### config.mk
export PLATFORM = ihp-sg13g2
export DESIGN_NAME = gcd_lcm_mmio
export DESIGN_NICKNAME = d
export VERILOG_FILES = /design/src/rtl/gcd_lcm_mmio.sv
export SDC_FILE = /design/constraint.sdc
export NUM_CORES = 1
export LEC_CHECK = 0
export BUFFER_PORTS_ARGS = -buffer_cell sg13g2_buf_4
export CAP_MARGIN = 20
export CORE_UTILIZATION = 45
export DETAILED_ROUTE_END_ITERATION = 10
export SYNTH_ARGS = -nofsm -noshare
export SYNTH_HDL_FRONTEND = slang
export SYNTH_SLANG_ARGS = --single-unit
### constraint.sdc
create_clock -name clk -period 4.4 [get_ports clk]
set_input_delay 0 -clock clk [delete_from_list [all_inputs] [get_ports clk]]
set_output_delay 0 -clock clk [all_outputs]
set_load 0.02 [all_outputs]
### src/rtl/gcd_lcm_mmio.sv
// Memory-mapped GCD/LCM accelerator: operand/control/status/result registers on a CPU data bus,
// with a subtract-based GCD engine and an add-based LCM engine sharing two working registers.
module gcd_lcm_mmio #(
    parameter logic [31:0] BASE = 32'h0000_0100
) (
    input  logic        clk,
    input  logic        reset,
    input  logic        MemWrite,
    input  logic [31:0] DataAdr,
    input  logic [31:0] WriteData,
    output logic [31:0] ReadData,
    output logic        Busy,
    output logic        Done
);

    localparam int unsigned DW = 32;
    localparam int unsigned OW = 16;

    localparam logic [DW-1:0] OFF_OPA    = 32'h0000_0000;
    localparam logic [DW-1:0] OFF_OPB    = 32'h0000_0004;
    localparam logic [DW-1:0] OFF_CTRL   = 32'h0000_0008;
    localparam logic [DW-1:0] OFF_STATUS = 32'h0000_000C;
    localparam logic [DW-1:0] OFF_RESULT = 32'h0000_0010;

    typedef enum logic [1:0] {
        IDLE    = 2'd0,
        RUN_GCD = 2'd1,
        RUN_LCM = 2'd2
    } state_t;

    state_t        state_q, state_d;
    logic [OW-1:0] opa_q, opa_d;
    logic [OW-1:0] opb_q, opb_d;
    logic [DW-1:0] x_q, x_d;
    logic [DW-1:0] y_q, y_d;
    logic [DW-1:0] result_q, result_d;
    logic          busy_q, busy_d;
    logic          done_q, done_d;

    logic [DW-1:0] off_c;
    logic          wr_opa_c, wr_opb_c, wr_ctrl_c;
    logic          unused_wdata;

    // BASE is word aligned, so any misaligned address misses every exact offset match.
    assign off_c     = DataAdr - BASE;
    assign wr_opa_c  = MemWrite && (off_c == OFF_OPA);
    assign wr_opb_c  = MemWrite && (off_c == OFF_OPB);
    assign wr_ctrl_c = MemWrite && (off_c == OFF_CTRL);

    assign unused_wdata = ^WriteData[DW-1:OW];

    // Load path, combinational from the address.
    always_comb begin
        ReadData = '0;
        case (off_c)
            OFF_OPA:    ReadData = DW'(opa_q);
            OFF_OPB:    ReadData = DW'(opb_q);
            OFF_STATUS: ReadData = {30'd0, done_q, busy_q};
            OFF_RESULT: ReadData = result_q;
            default:    ReadData = '0;
        endcase
    end

    // Next-state and datapath update.
    always_comb begin
        state_d  = state_q;
        opa_d    = opa_q;
        opb_d    = opb_q;
        x_d      = x_q;
        y_d      = y_q;
        result_d = result_q;
        busy_d   = busy_q;
        done_d   = done_q;

        case (state_q)
            IDLE: begin
                if (wr_opa_c) opa_d = WriteData[OW-1:0];
                if (wr_opb_c) opb_d = WriteData[OW-1:0];
                if (wr_ctrl_c && WriteData[0]) begin
                    x_d     = DW'(opa_q);
                    y_d     = DW'(opb_q);
                    done_d  = 1'b0;
                    busy_d  = 1'b1;
                    state_d = WriteData[1] ? RUN_LCM : RUN_GCD;
                end
            end
            RUN_GCD: begin
                // Zero can only be present on the first cycle; x|y picks the nonzero operand.
                if ((x_q == '0) || (y_q == '0) || (x_q == y_q)) begin
                    result_d = x_q | y_q;
                    done_d   = 1'b1;
                    busy_d   = 1'b0;
                    state_d  = IDLE;
                end else if (x_q > y_q) begin
                    x_d = x_q - y_q;
                end else begin
                    y_d = y_q - x_q;
                end
            end
            RUN_LCM: begin
                if ((x_q == '0) || (y_q == '0) || (x_q == y_q)) begin
                    result_d = ((x_q == '0) || (y_q == '0)) ? '0 : x_q;
                    done_d   = 1'b1;
                    busy_d   = 1'b0;
                    state_d  = IDLE;
                end else if (x_q < y_q) begin
                    x_d = x_q + DW'(opa_q);
                end else begin
                    y_d = y_q + DW'(opb_q);
                end
            end
            default: begin
                state_d = IDLE;
                busy_d  = 1'b0;
            end
        endcase
    end

    always_ff @(posedge clk or negedge reset) begin
        if (!reset) begin
            state_q  <= IDLE;
            opa_q    <= '0;
            opb_q    <= '0;
            x_q      <= '0;
            y_q      <= '0;
            result_q <= '0;
            busy_q   <= 1'b0;
            done_q   <= 1'b0;
        end else begin
            state_q  <= state_d;
            opa_q    <= opa_d;
            opb_q    <= opb_d;
            x_q      <= x_d;
            y_q      <= y_d;
            result_q <= result_d;
            busy_q   <= busy_d;
            done_q   <= done_d;
        end
    end

    assign Busy = busy_q;
    assign Done = done_q;

endmodule

---- Word level (Yosys, flattened, before mapping) ----
Index checks and enable logic that the tools add are counted.
Widths: inputs -> output; s select.
word-level totals
  register bits after elaboration ......... 132
  bits of input ports ..................... 67
  output and inout bits ................... 34
  word-level logic and storage cells ...... 81
operators by class
  add/sub/neg operators ................... 5
  magnitude comparators ................... 2
  equal/unequal tests ..................... 17
  multiplexer cells ....................... 27
  bitwise logic cells ..................... 1
  reductions and logical operators ........ 21
operators with widths
  kind                   number
  $mux 32                13
  $pmux 32 s3            2
  $pmux 32 s4            1
  $logic_not 32->1       3
  $add 32x16->32         2
  $eq 32x4->1 const B    2
  $pmux 32 s2            1
  $sub 32x32->32         2
  $eq 32x3->1 const B    1
  $eq 32x32->1           1
  $eq 32x5->1 const B    1
  $gt 32x32->1           1
  $lt 32x32->1           1
  $or 32x32->32          1
  $sub 32x9->32 const B  1
  $ne 2x2->1 const B     9
  $reduce_and 6->1       2
  $mux 2                 3
  $reduce_and 2->1       3
  $reduce_and 3->1       2
  $logic_and 1x1->1      4
  $mux 1                 4
  $pmux 1 s2             2
  $pmux 2 s2             1
  8 further kinds        10

---- Depth between registers and ports, before layout ----
Gate-level depths: netlist of the first run.
  depth in word-level cells ............... 6
  depth in mapped cells ................... 27
  mapped depth without buffers ............ 18

---- Worst setup path before layout of the first run ----
Ideal clock, no wire load.
  path type ............................... register -> register
  from .................................... register x_q[0]
  to ...................................... register y_q[31]
  data arrival time ....................... 2.732 ns
  data required time ...................... 4.273 ns
  path slack .............................. 1.541 ns
  stages on the path, launching flop included .. 26
  period minus slack after synthesis ...... 2.859 ns
  cells stage by stage .................... dfrbpq_1 > buf_16 > nor4_2 > buf_8 > nand4_1 > buf_4 > nor3_1 > nor3_1 > a21o_1 > buf_4 > a22oi_1 > nand4_1 > and3_1 > a221oi_1 > buf_4 > o21ai_1 > nor4_1 > o21ai_1 > buf_4 > a22oi_1 > or3_1 > buf_4 > a21oi_2 > a221oi_1 > o21ai_1 > o21ai_1
between the ends
  word-level cells in the longest chain between the ends .. 5
RTL lines
  element                                                                 line  source
  start: declaration                                                      34    logic [DW-1:0] x_q, x_d;
  start signal: assignment                                                124   x_q <= '0;
  start signal: assignment                                                133   x_q <= x_d;
  parallel branches: the longest is 5 deep, another holds $sub 32x32->32  --
  end signal: assignment                                                  134   y_q <= y_d;
  end: declaration                                                        35    logic [DW-1:0] y_q, y_d;
Several ways; the timed one is not identified. The select of a mux whose other input is x is not followed.
A chain may end at the register's enable or synchronous reset.

---- Worst setup path after layout of the first run ----
  from .................................... register x_q[2]
  to ...................................... register y_q[31]
The elaborated chain is that of the path after synthesis.

==> results.md, run 1 <==
- Outcome: finished with violations
- Failing checks: max-fanout violations
- Worst Path Required: 4.65 ns
- Dpl ws: 0.3837 ns
- Root buf cell: buf_8
- VDD IR max: 3.779 mV
- Final wirelength: 57790 um
- Slew HR: 0.7462
- Die Y: 263.5 um
- Hold Path Class: in -> reg
- Metal2 WL: 29500 um
- Worst R2R End: y_q[31]
- Metal3 Wirelength: 24540 um
- Vias in the first global route: 13040
- Largest area contributor in the netlist: dfrbpq_1
- Total clock buffers created by CTS: 49
- Clock tree buffer depth: 3
- Worst path arrival time: 4.22 ns
- Wire per inst: 29.59 um
- Crit path to: y_q[31]
- Worst-skew pair later-pin latency: 0.37 ns
- CTS tree: built
- Post-route minimum period: 3.972 ns
- Syn_area_per_cell: 12.67 sq um
- Clock sinks: 132
- Metal4 Wirelength: 3617 um
- Seq cells post-synth: 132
- Unique cell type count in the Yosys netlist: 38
- Area contributors post-synth: dfrbpq_1 28%, o21ai_1 7.5%, nand2_1 5.3%
- # port buffers: 84
- Setup violators final: 0
- Via-per-instance ratio: 6.953
- Pins Over Slew Limit: 0
- Critical path origin: x_q[2]
- Post-synthesis instance total: 1854
- Total congestion overflow: 0
- Largest family of logic cells by synthesized area: simple AND/OR/NAND/NOR gates
- Syn-to-layout area delta: 9.114%
- Startpoint types: flip-flop
- # diodes: 0
- Mux contribution to synthesized area: 0.03939
- Nature of the critical path endpoint: flip-flop
- GPL Wtd Cong: 0.4897
- Fmax: 0.2518 GHz
- Worst setup margin: 0.4278 ns
- CTS H-Tree Depth: 5
- Reg2Reg Depth: 19
- HP Start: DataAdr[2]
- Max Fanout on Critical Path: 8
- Tightest Pin Transition: 0.6364 ns
- R2r startpoint: x_q[2]
- Setup TNS Final: 0 ns
- Final ANT Viol Nets: 0
- Pins over their fanout limit: 1
- RSZ-0062 raised after global routing: no
- Post-DP HPWL: 45490 um
- First drt pass iteration count: 5
- Cells resized by post-CTS repair: 0
- Largest net degree at the start of global routing: 17
- Hold Fails Final Rpt: 0
- Register area share after synthesis: 0.2753
- Pwr per Cell Area: 125.2 nW/um^2
- First-pass GRT wire length: 88600 um
- Initial antenna violation count: 0
- R2R Setup Slk: 0.43 ns
- DRC: 0
- Nets@finish: 2018
- DR vias: 13580
- Initial Utilization: 0.4543
- Core area: 51710 sq um
- Area share of and/or/nand/nor cells after synthesis: 0.2890
- Xor/xnor share of the synthesized area: 0.06056
- Max-cap violations: 0
- Ys Warns: 1
- Clk slew on worst S/H paths: 0.03 ns
- Die Area: 69420 sq um
- Num ports: 101
- Commonest cells post-synth: 194 x o21ai_1, 170 x nand2_1, 160 x buf_1
- Die W: 263.5 um
- Synth Cell Area: 23490 sq um
- Tap Cells: 0
- Synth Flop Type: dfrbpq_1
- Compound-Gate Fraction of Synth Area: 0.2167
- Leakage power of the design: 1.765 uW
- Final Skew: 0.006818 ns
- FILL cells: 3111
- Area share of the largest cell type after synthesis: 0.2753
- Row count: 60
- Crit Path Class: reg -> reg
- Final critical-path share of the clock period: 0.9028
- WHS Path Cells: 5
- DR iter-0 viols: 1006
- Tot GR Track Use: 0.1077
- Synthesized Nets: 1921
- Top-count cell post-synth: o21ai_1
- Share of layout cells above drive strength 1: 0.09217
==> critical path, cell delays in order, from the launching register on <==
cell and delay [ns]:
dfrbpq_1 0.21, buf_1 0.15, nor4_2 0.18, buf_1 0.22, and4_1 0.31, nand4_1 0.39
o21ai_1 0.17, nand3_1 0.24, and2_1 0.15, nor4_2 0.24, nand3_1 0.15, o21ai_1 0.19
nor4_1 0.09, o21ai_1 0.32, nand4_1 0.32, and3_1 0.19, a21oi_1 0.12, a21oi_1 0.09
o21ai_1 0.06, o21ai_1 0.07
==> logic make-up (layout without fill, tap and decap cells) <==
logic type / after synthesis / after routing
simple gates: 746 / 746
compound gates: 494 / 494
buf+inv: 333 / 432
xor+xnor: 98 / 98
flops: 132 / 132
mux: 51 / 51
==> how the worst min path moves through the flow <==
stage	end	slack (ns)
2_1_floorplan	Busy	0.1
3_3_place_gp	opa_q[9]	0.20
3_5_place_dp	opa_q[9]	0.20
4_1_cts	Done	0.04
5_1_grt	Done	0.06
6_report	Done	0.07
==> placed cells by master (no fill, tap or decap), drive strengths merged, types with 9 or more instances in the layout <==
cell type	n
a21o	68
a21oi	135
a221oi	41
a22oi	56
and2	64
and3	16
buf	328
dfrbpq	132
dlygate4sd3	19
inv	85
mux2	51
nand2	172
nand2b	34
nand3	71
nand3b	16
nand4	40
nor2	141
nor2b	20
nor3	92
nor4	45
o21ai	194
or2	9
or3	12
xnor2	70
xor2	28
==> repair_timing <==
item / CTS / global route
setup buffers: 0 / 2
endpoints found under the hold margin: 40 / 0
hold buffers: 19 / 0
setup endpoints to repair: 0 / 1
==> registers in the layout, summed over array words and instances, names as in the netlist <==
signal,count
Busy,1
Done,1
opa_q,16
opb_q,16
result_q,32
state_q,2
x_q,32
y_q,32
==> power breakdown <==
| part | switching [uW] | total [uW] | internal [uW] |
|---|---|---|---|
| Sequential | 0.0000517 | 1590 | 1590 |
| Combinational | 25.8 | 59.1 | 33.0 |
| Clock | 479 | 1560 | 1080 |
==> layout make-up <==
cell class                 instances  area [sq um]  share of cell area
multi-input combinational       1389         14230              0.5550
clock inverter                     4         21.77           0.0008494
sequential                       132          6467              0.2523
clock buffer                      49          1504             0.05868
inverter                          81         446.3             0.01741
timing repair buffer             298          2967              0.1157
==> per-layer routing <==
layer / global-route usage / vias to the layer above / share of wire
Metal5: 0 / - / 0.0024
Metal4: 0.002860 / 16 / 0.063
Metal3: 0.1667 / 593 / 0.42
Metal2: 0.2720 / 6264 / 0.51
Metal1: - / 6707 / -
==> through the flow <==
step	hold slack, ns	power, uW	cells	instance area, sq um	util
finish	0.07270	3209	1953	25630	0.4957
global route	0.06193	3279	1953	25630	0.4957
CTS	0.04181	3217	1951	25620	0.4954
detailed placement	0.1981	1651	1879	23780	0.4599
global placement	0.1970	1650	1879	23780	0.4599
floorplan	0.09701	1606	1854	23490	-
Power figures use the tool's default switching activity.
==> inputs of run 2 (changes only) <==
clock period = 3.3 ns   (was 4.4 ns; I/O delays follow)
==> run 2 against run 1 <==
Against the previous run: the flow still finishes with violations (max-fanout violations); worst setup slack lost 0.39 ns; non-clock buffer count is 126 higher; clock-buffer cell count unchanged; final cell count up 6.5%; routed wire length increased by 4.5%; critical path type unchanged; largest power group unchanged; highest routed layer unchanged.
==> results.md, run 2 (same netlist as run 1, synthesis figures left out) <==
- Final critical-path share of the clock period: 0.9899 (+0.08715)
- # port buffers: 84 (unchanged)
- CTS H-Tree Depth: 5 (unchanged)
- Pins Over Slew Limit: 0 (unchanged)
- DR vias: 14260 (+5.0%)
- Via-per-instance ratio: 6.861 (-1.3%)
- R2r startpoint: x_q[3]
- Total Power: 4309 uW (+34%)
- Crit Path Class: reg -> reg
- Failing checks: max-fanout violations
- Clock power share: 0.490 (+0.004)
- Setup violators final: 0 (unchanged)
- Fin util: 0.5215 (+0.02586)
- Share of layout cells above drive strength 1: 0.1212 (+0.02905)
- Tap Cells: 0 (unchanged)
- Pwr per Cell Area: 159.8 nW/um^2 (+28%)
- Startpoint types: flip-flop
- Final Skew: 0.01465 ns (+0.007834 ns)
- Setup TNS Final: 0 ns (unchanged)
- Hold Path Class: in -> reg
- Worst path arrival time: 3.53 ns (-0.69 ns)
- Final ANT Viol Nets: 0 (unchanged)
- Nets@finish: 2144 (+6.2%)
- Die Y: 263.5 um (unchanged)
- Num ports: 101 (unchanged)
- WHS Path Cells: 6 (+1)
- Hold Fails Final Rpt: 0 (unchanged)
- CTS tree: built
- Worst setup margin: 0.03327 ns (-0.3946 ns)
- Clock tree buffer depth: 3 (unchanged)
- Core area: 51710 sq um (unchanged)
- Post-route minimum period: 3.267 ns (-0.7054 ns)
- First-pass GRT wire length: 91730 um (+3.5%)
- Worst-skew pair later-pin latency: 0.38 ns (about the same)
- Vias in the first global route: 13370 (+2.5%)
- GPL Wtd Cong: 0.5016 (+2.4%)
- Die W: 263.5 um (unchanged)
- First drt pass iteration count: 5 (unchanged)
- VDD IR max: 9.825 mV (+160%)
- Final wirelength: 60370 um (+4.5%)
- Leakage power of the design: 1.695 uW (-4.0%)
- Worst R2R End: y_q[31]
- Biggest regs: result_q: 32 flops, x_q: 32 flops, y_q: 32 flops
- Initial antenna violation count: 0 (unchanged)
- Die Area: 69420 sq um (unchanged)
- DRC: 0 (unchanged)
- Net switching power figure: 703.1 uW (+39%)
- Outcome: finished with violations
- DR iter-0 viols: 1024 (+1.8%)
- Nature of the critical path endpoint: flip-flop
- Post-DP HPWL: 46880 um (+3.1%)
- # diodes: 0 (unchanged)
- Hold slack final: 0.1394 ns (+0.06668 ns)
- Max Fanout on Critical Path: 7 (-1)
- Seq pwr share: 0.492 (-0.003)
- Sw Ratio: 0.1632 (+0.005849)
- Wire per inst: 29.04 um (-1.9%)
- RSZ-0062 raised after global routing: yes
- Dpl ws: -0.06611 ns (-0.4499 ns)
- Largest net degree at the start of global routing: 17 (unchanged)
- Hold Path Sink: Busy
- Pins over their fanout limit: 1 (unchanged)
- Tightest Pin Transition: 0.6466 ns (+0.01021 ns)
- Fmax: 0.3061 GHz (+22%)
- Row count: 60 (unchanged)
- Commonest cells after routing, fill and taps aside: 267 x buf_1, 194 x o21ai_1, 168 x nand2_1, 130 x nor2_1, 129 x dfrbpq_1
- Reg2Reg Depth: 23 (+4)
- Tot GR Track Use: 0.1115 (+0.003831)
- Max-cap violations: 0 (unchanged)
- Slew HR: 0.7421 (-0.004072)
- Part of the power in combinational logic: 0.018 (about the same)
- R2R Setup Slk: 0.03 ns (-0.39 ns)
- Internal power: 3604 uW (+33%)
- Clock sinks: 132 (unchanged)
- Total clock buffers created by CTS: 49 (unchanged)
- Worst Path Required: 3.56 ns (-1.09 ns)
- Commonest non-fill, non-tap cell in the layout: buf_1
- Total congestion overflow: 0 (unchanged)
- Clk slew on worst S/H paths: 0.03 ns (about the same)
- Initial Utilization: 0.4543 (unchanged)
- HP Start: DataAdr[3]
- Syn-to-layout area delta: 14.81%
- Root buf cell: buf_8
==> run 2: through the flow <==
stage               cell area [sq um]  instances
finish                          26970       2079
detailed placement              24550       1963
global route                    26970       2079
floorplan                       23490       1854
global placement                24550       1963
CTS                             26400       2035
==> run 2: cell type report <==
class                   count  area (sq um)
clock buffers              49          1504
clock inverters             4         21.77
fillers                  3086         24740
inverters                  81         446.3
multi-input cells        1389         14350
flip-flops and latches    132          6472
repair buffers            424          4171
==> run 2: worst max-delay path by stage <==
stage,startpoint,endpoint,slack (ns),cells after the start
floorplan,x_q[0],y_q[31],0.44,25
global placement,state_q[0],y_q[31],0.08,24
detailed placement,state_q[1],y_q[31],-0.07,24
CTS,state_q[1],y_q[31],0.00006,25
global route,x_q[2],y_q[31],-0.19,24
finish,x_q[3],y_q[31],0.03,23
==> run 2: routing by layer <==
metal	vias up	routed length [um]	GRT usage
Metal2	6680	30380	0.2815
Metal3	621	25830	0.1722
Metal4	7	4133	0.003668
Metal5	-	34	0
Metal1	6955	-	-
==> run 2: power by group through the flow <==
stage	sequential, uW	clock [uW]	combinational (uW)
after floorplan	2140	0	2.15
after global placement	2140	0	64.1
after detailed placement	2140	0	65.2
after CTS	2120	2120	79.1
after global routing	2120	2200	84.7
final	2120	2110	78.6
==> run 2: repair_timing <==
item,CTS,global route
setup endpoints to repair,3,94
hold endpoints to repair,37,0
pin swaps,1,51
setup buffers,0,55
gates resized for setup,3,41
hold buffers,19,0
==> run 2: critical path: stages (launching register included) <==
cell and delay, ns:
dfrbpq_1 0.24, nor4_2 0.17, buf_8 0.13, and4_2 0.25, nand4_1 0.12, buf_1 0.14
o21ai_1 0.13, a22oi_1 0.10, a221oi_1 0.14, a21oi_1 0.07, nor4_2 0.16, buf_1 0.14
nor3_1 0.05, o21ai_1 0.13, nand4_1 0.16, o21ai_1 0.12, buf_8 0.13, a22oi_1 0.10
buf_1 0.11, nor3_2 0.12, o21ai_1 0.12, or3_1 0.15, o21ai_1 0.09, o21ai_1 0.06
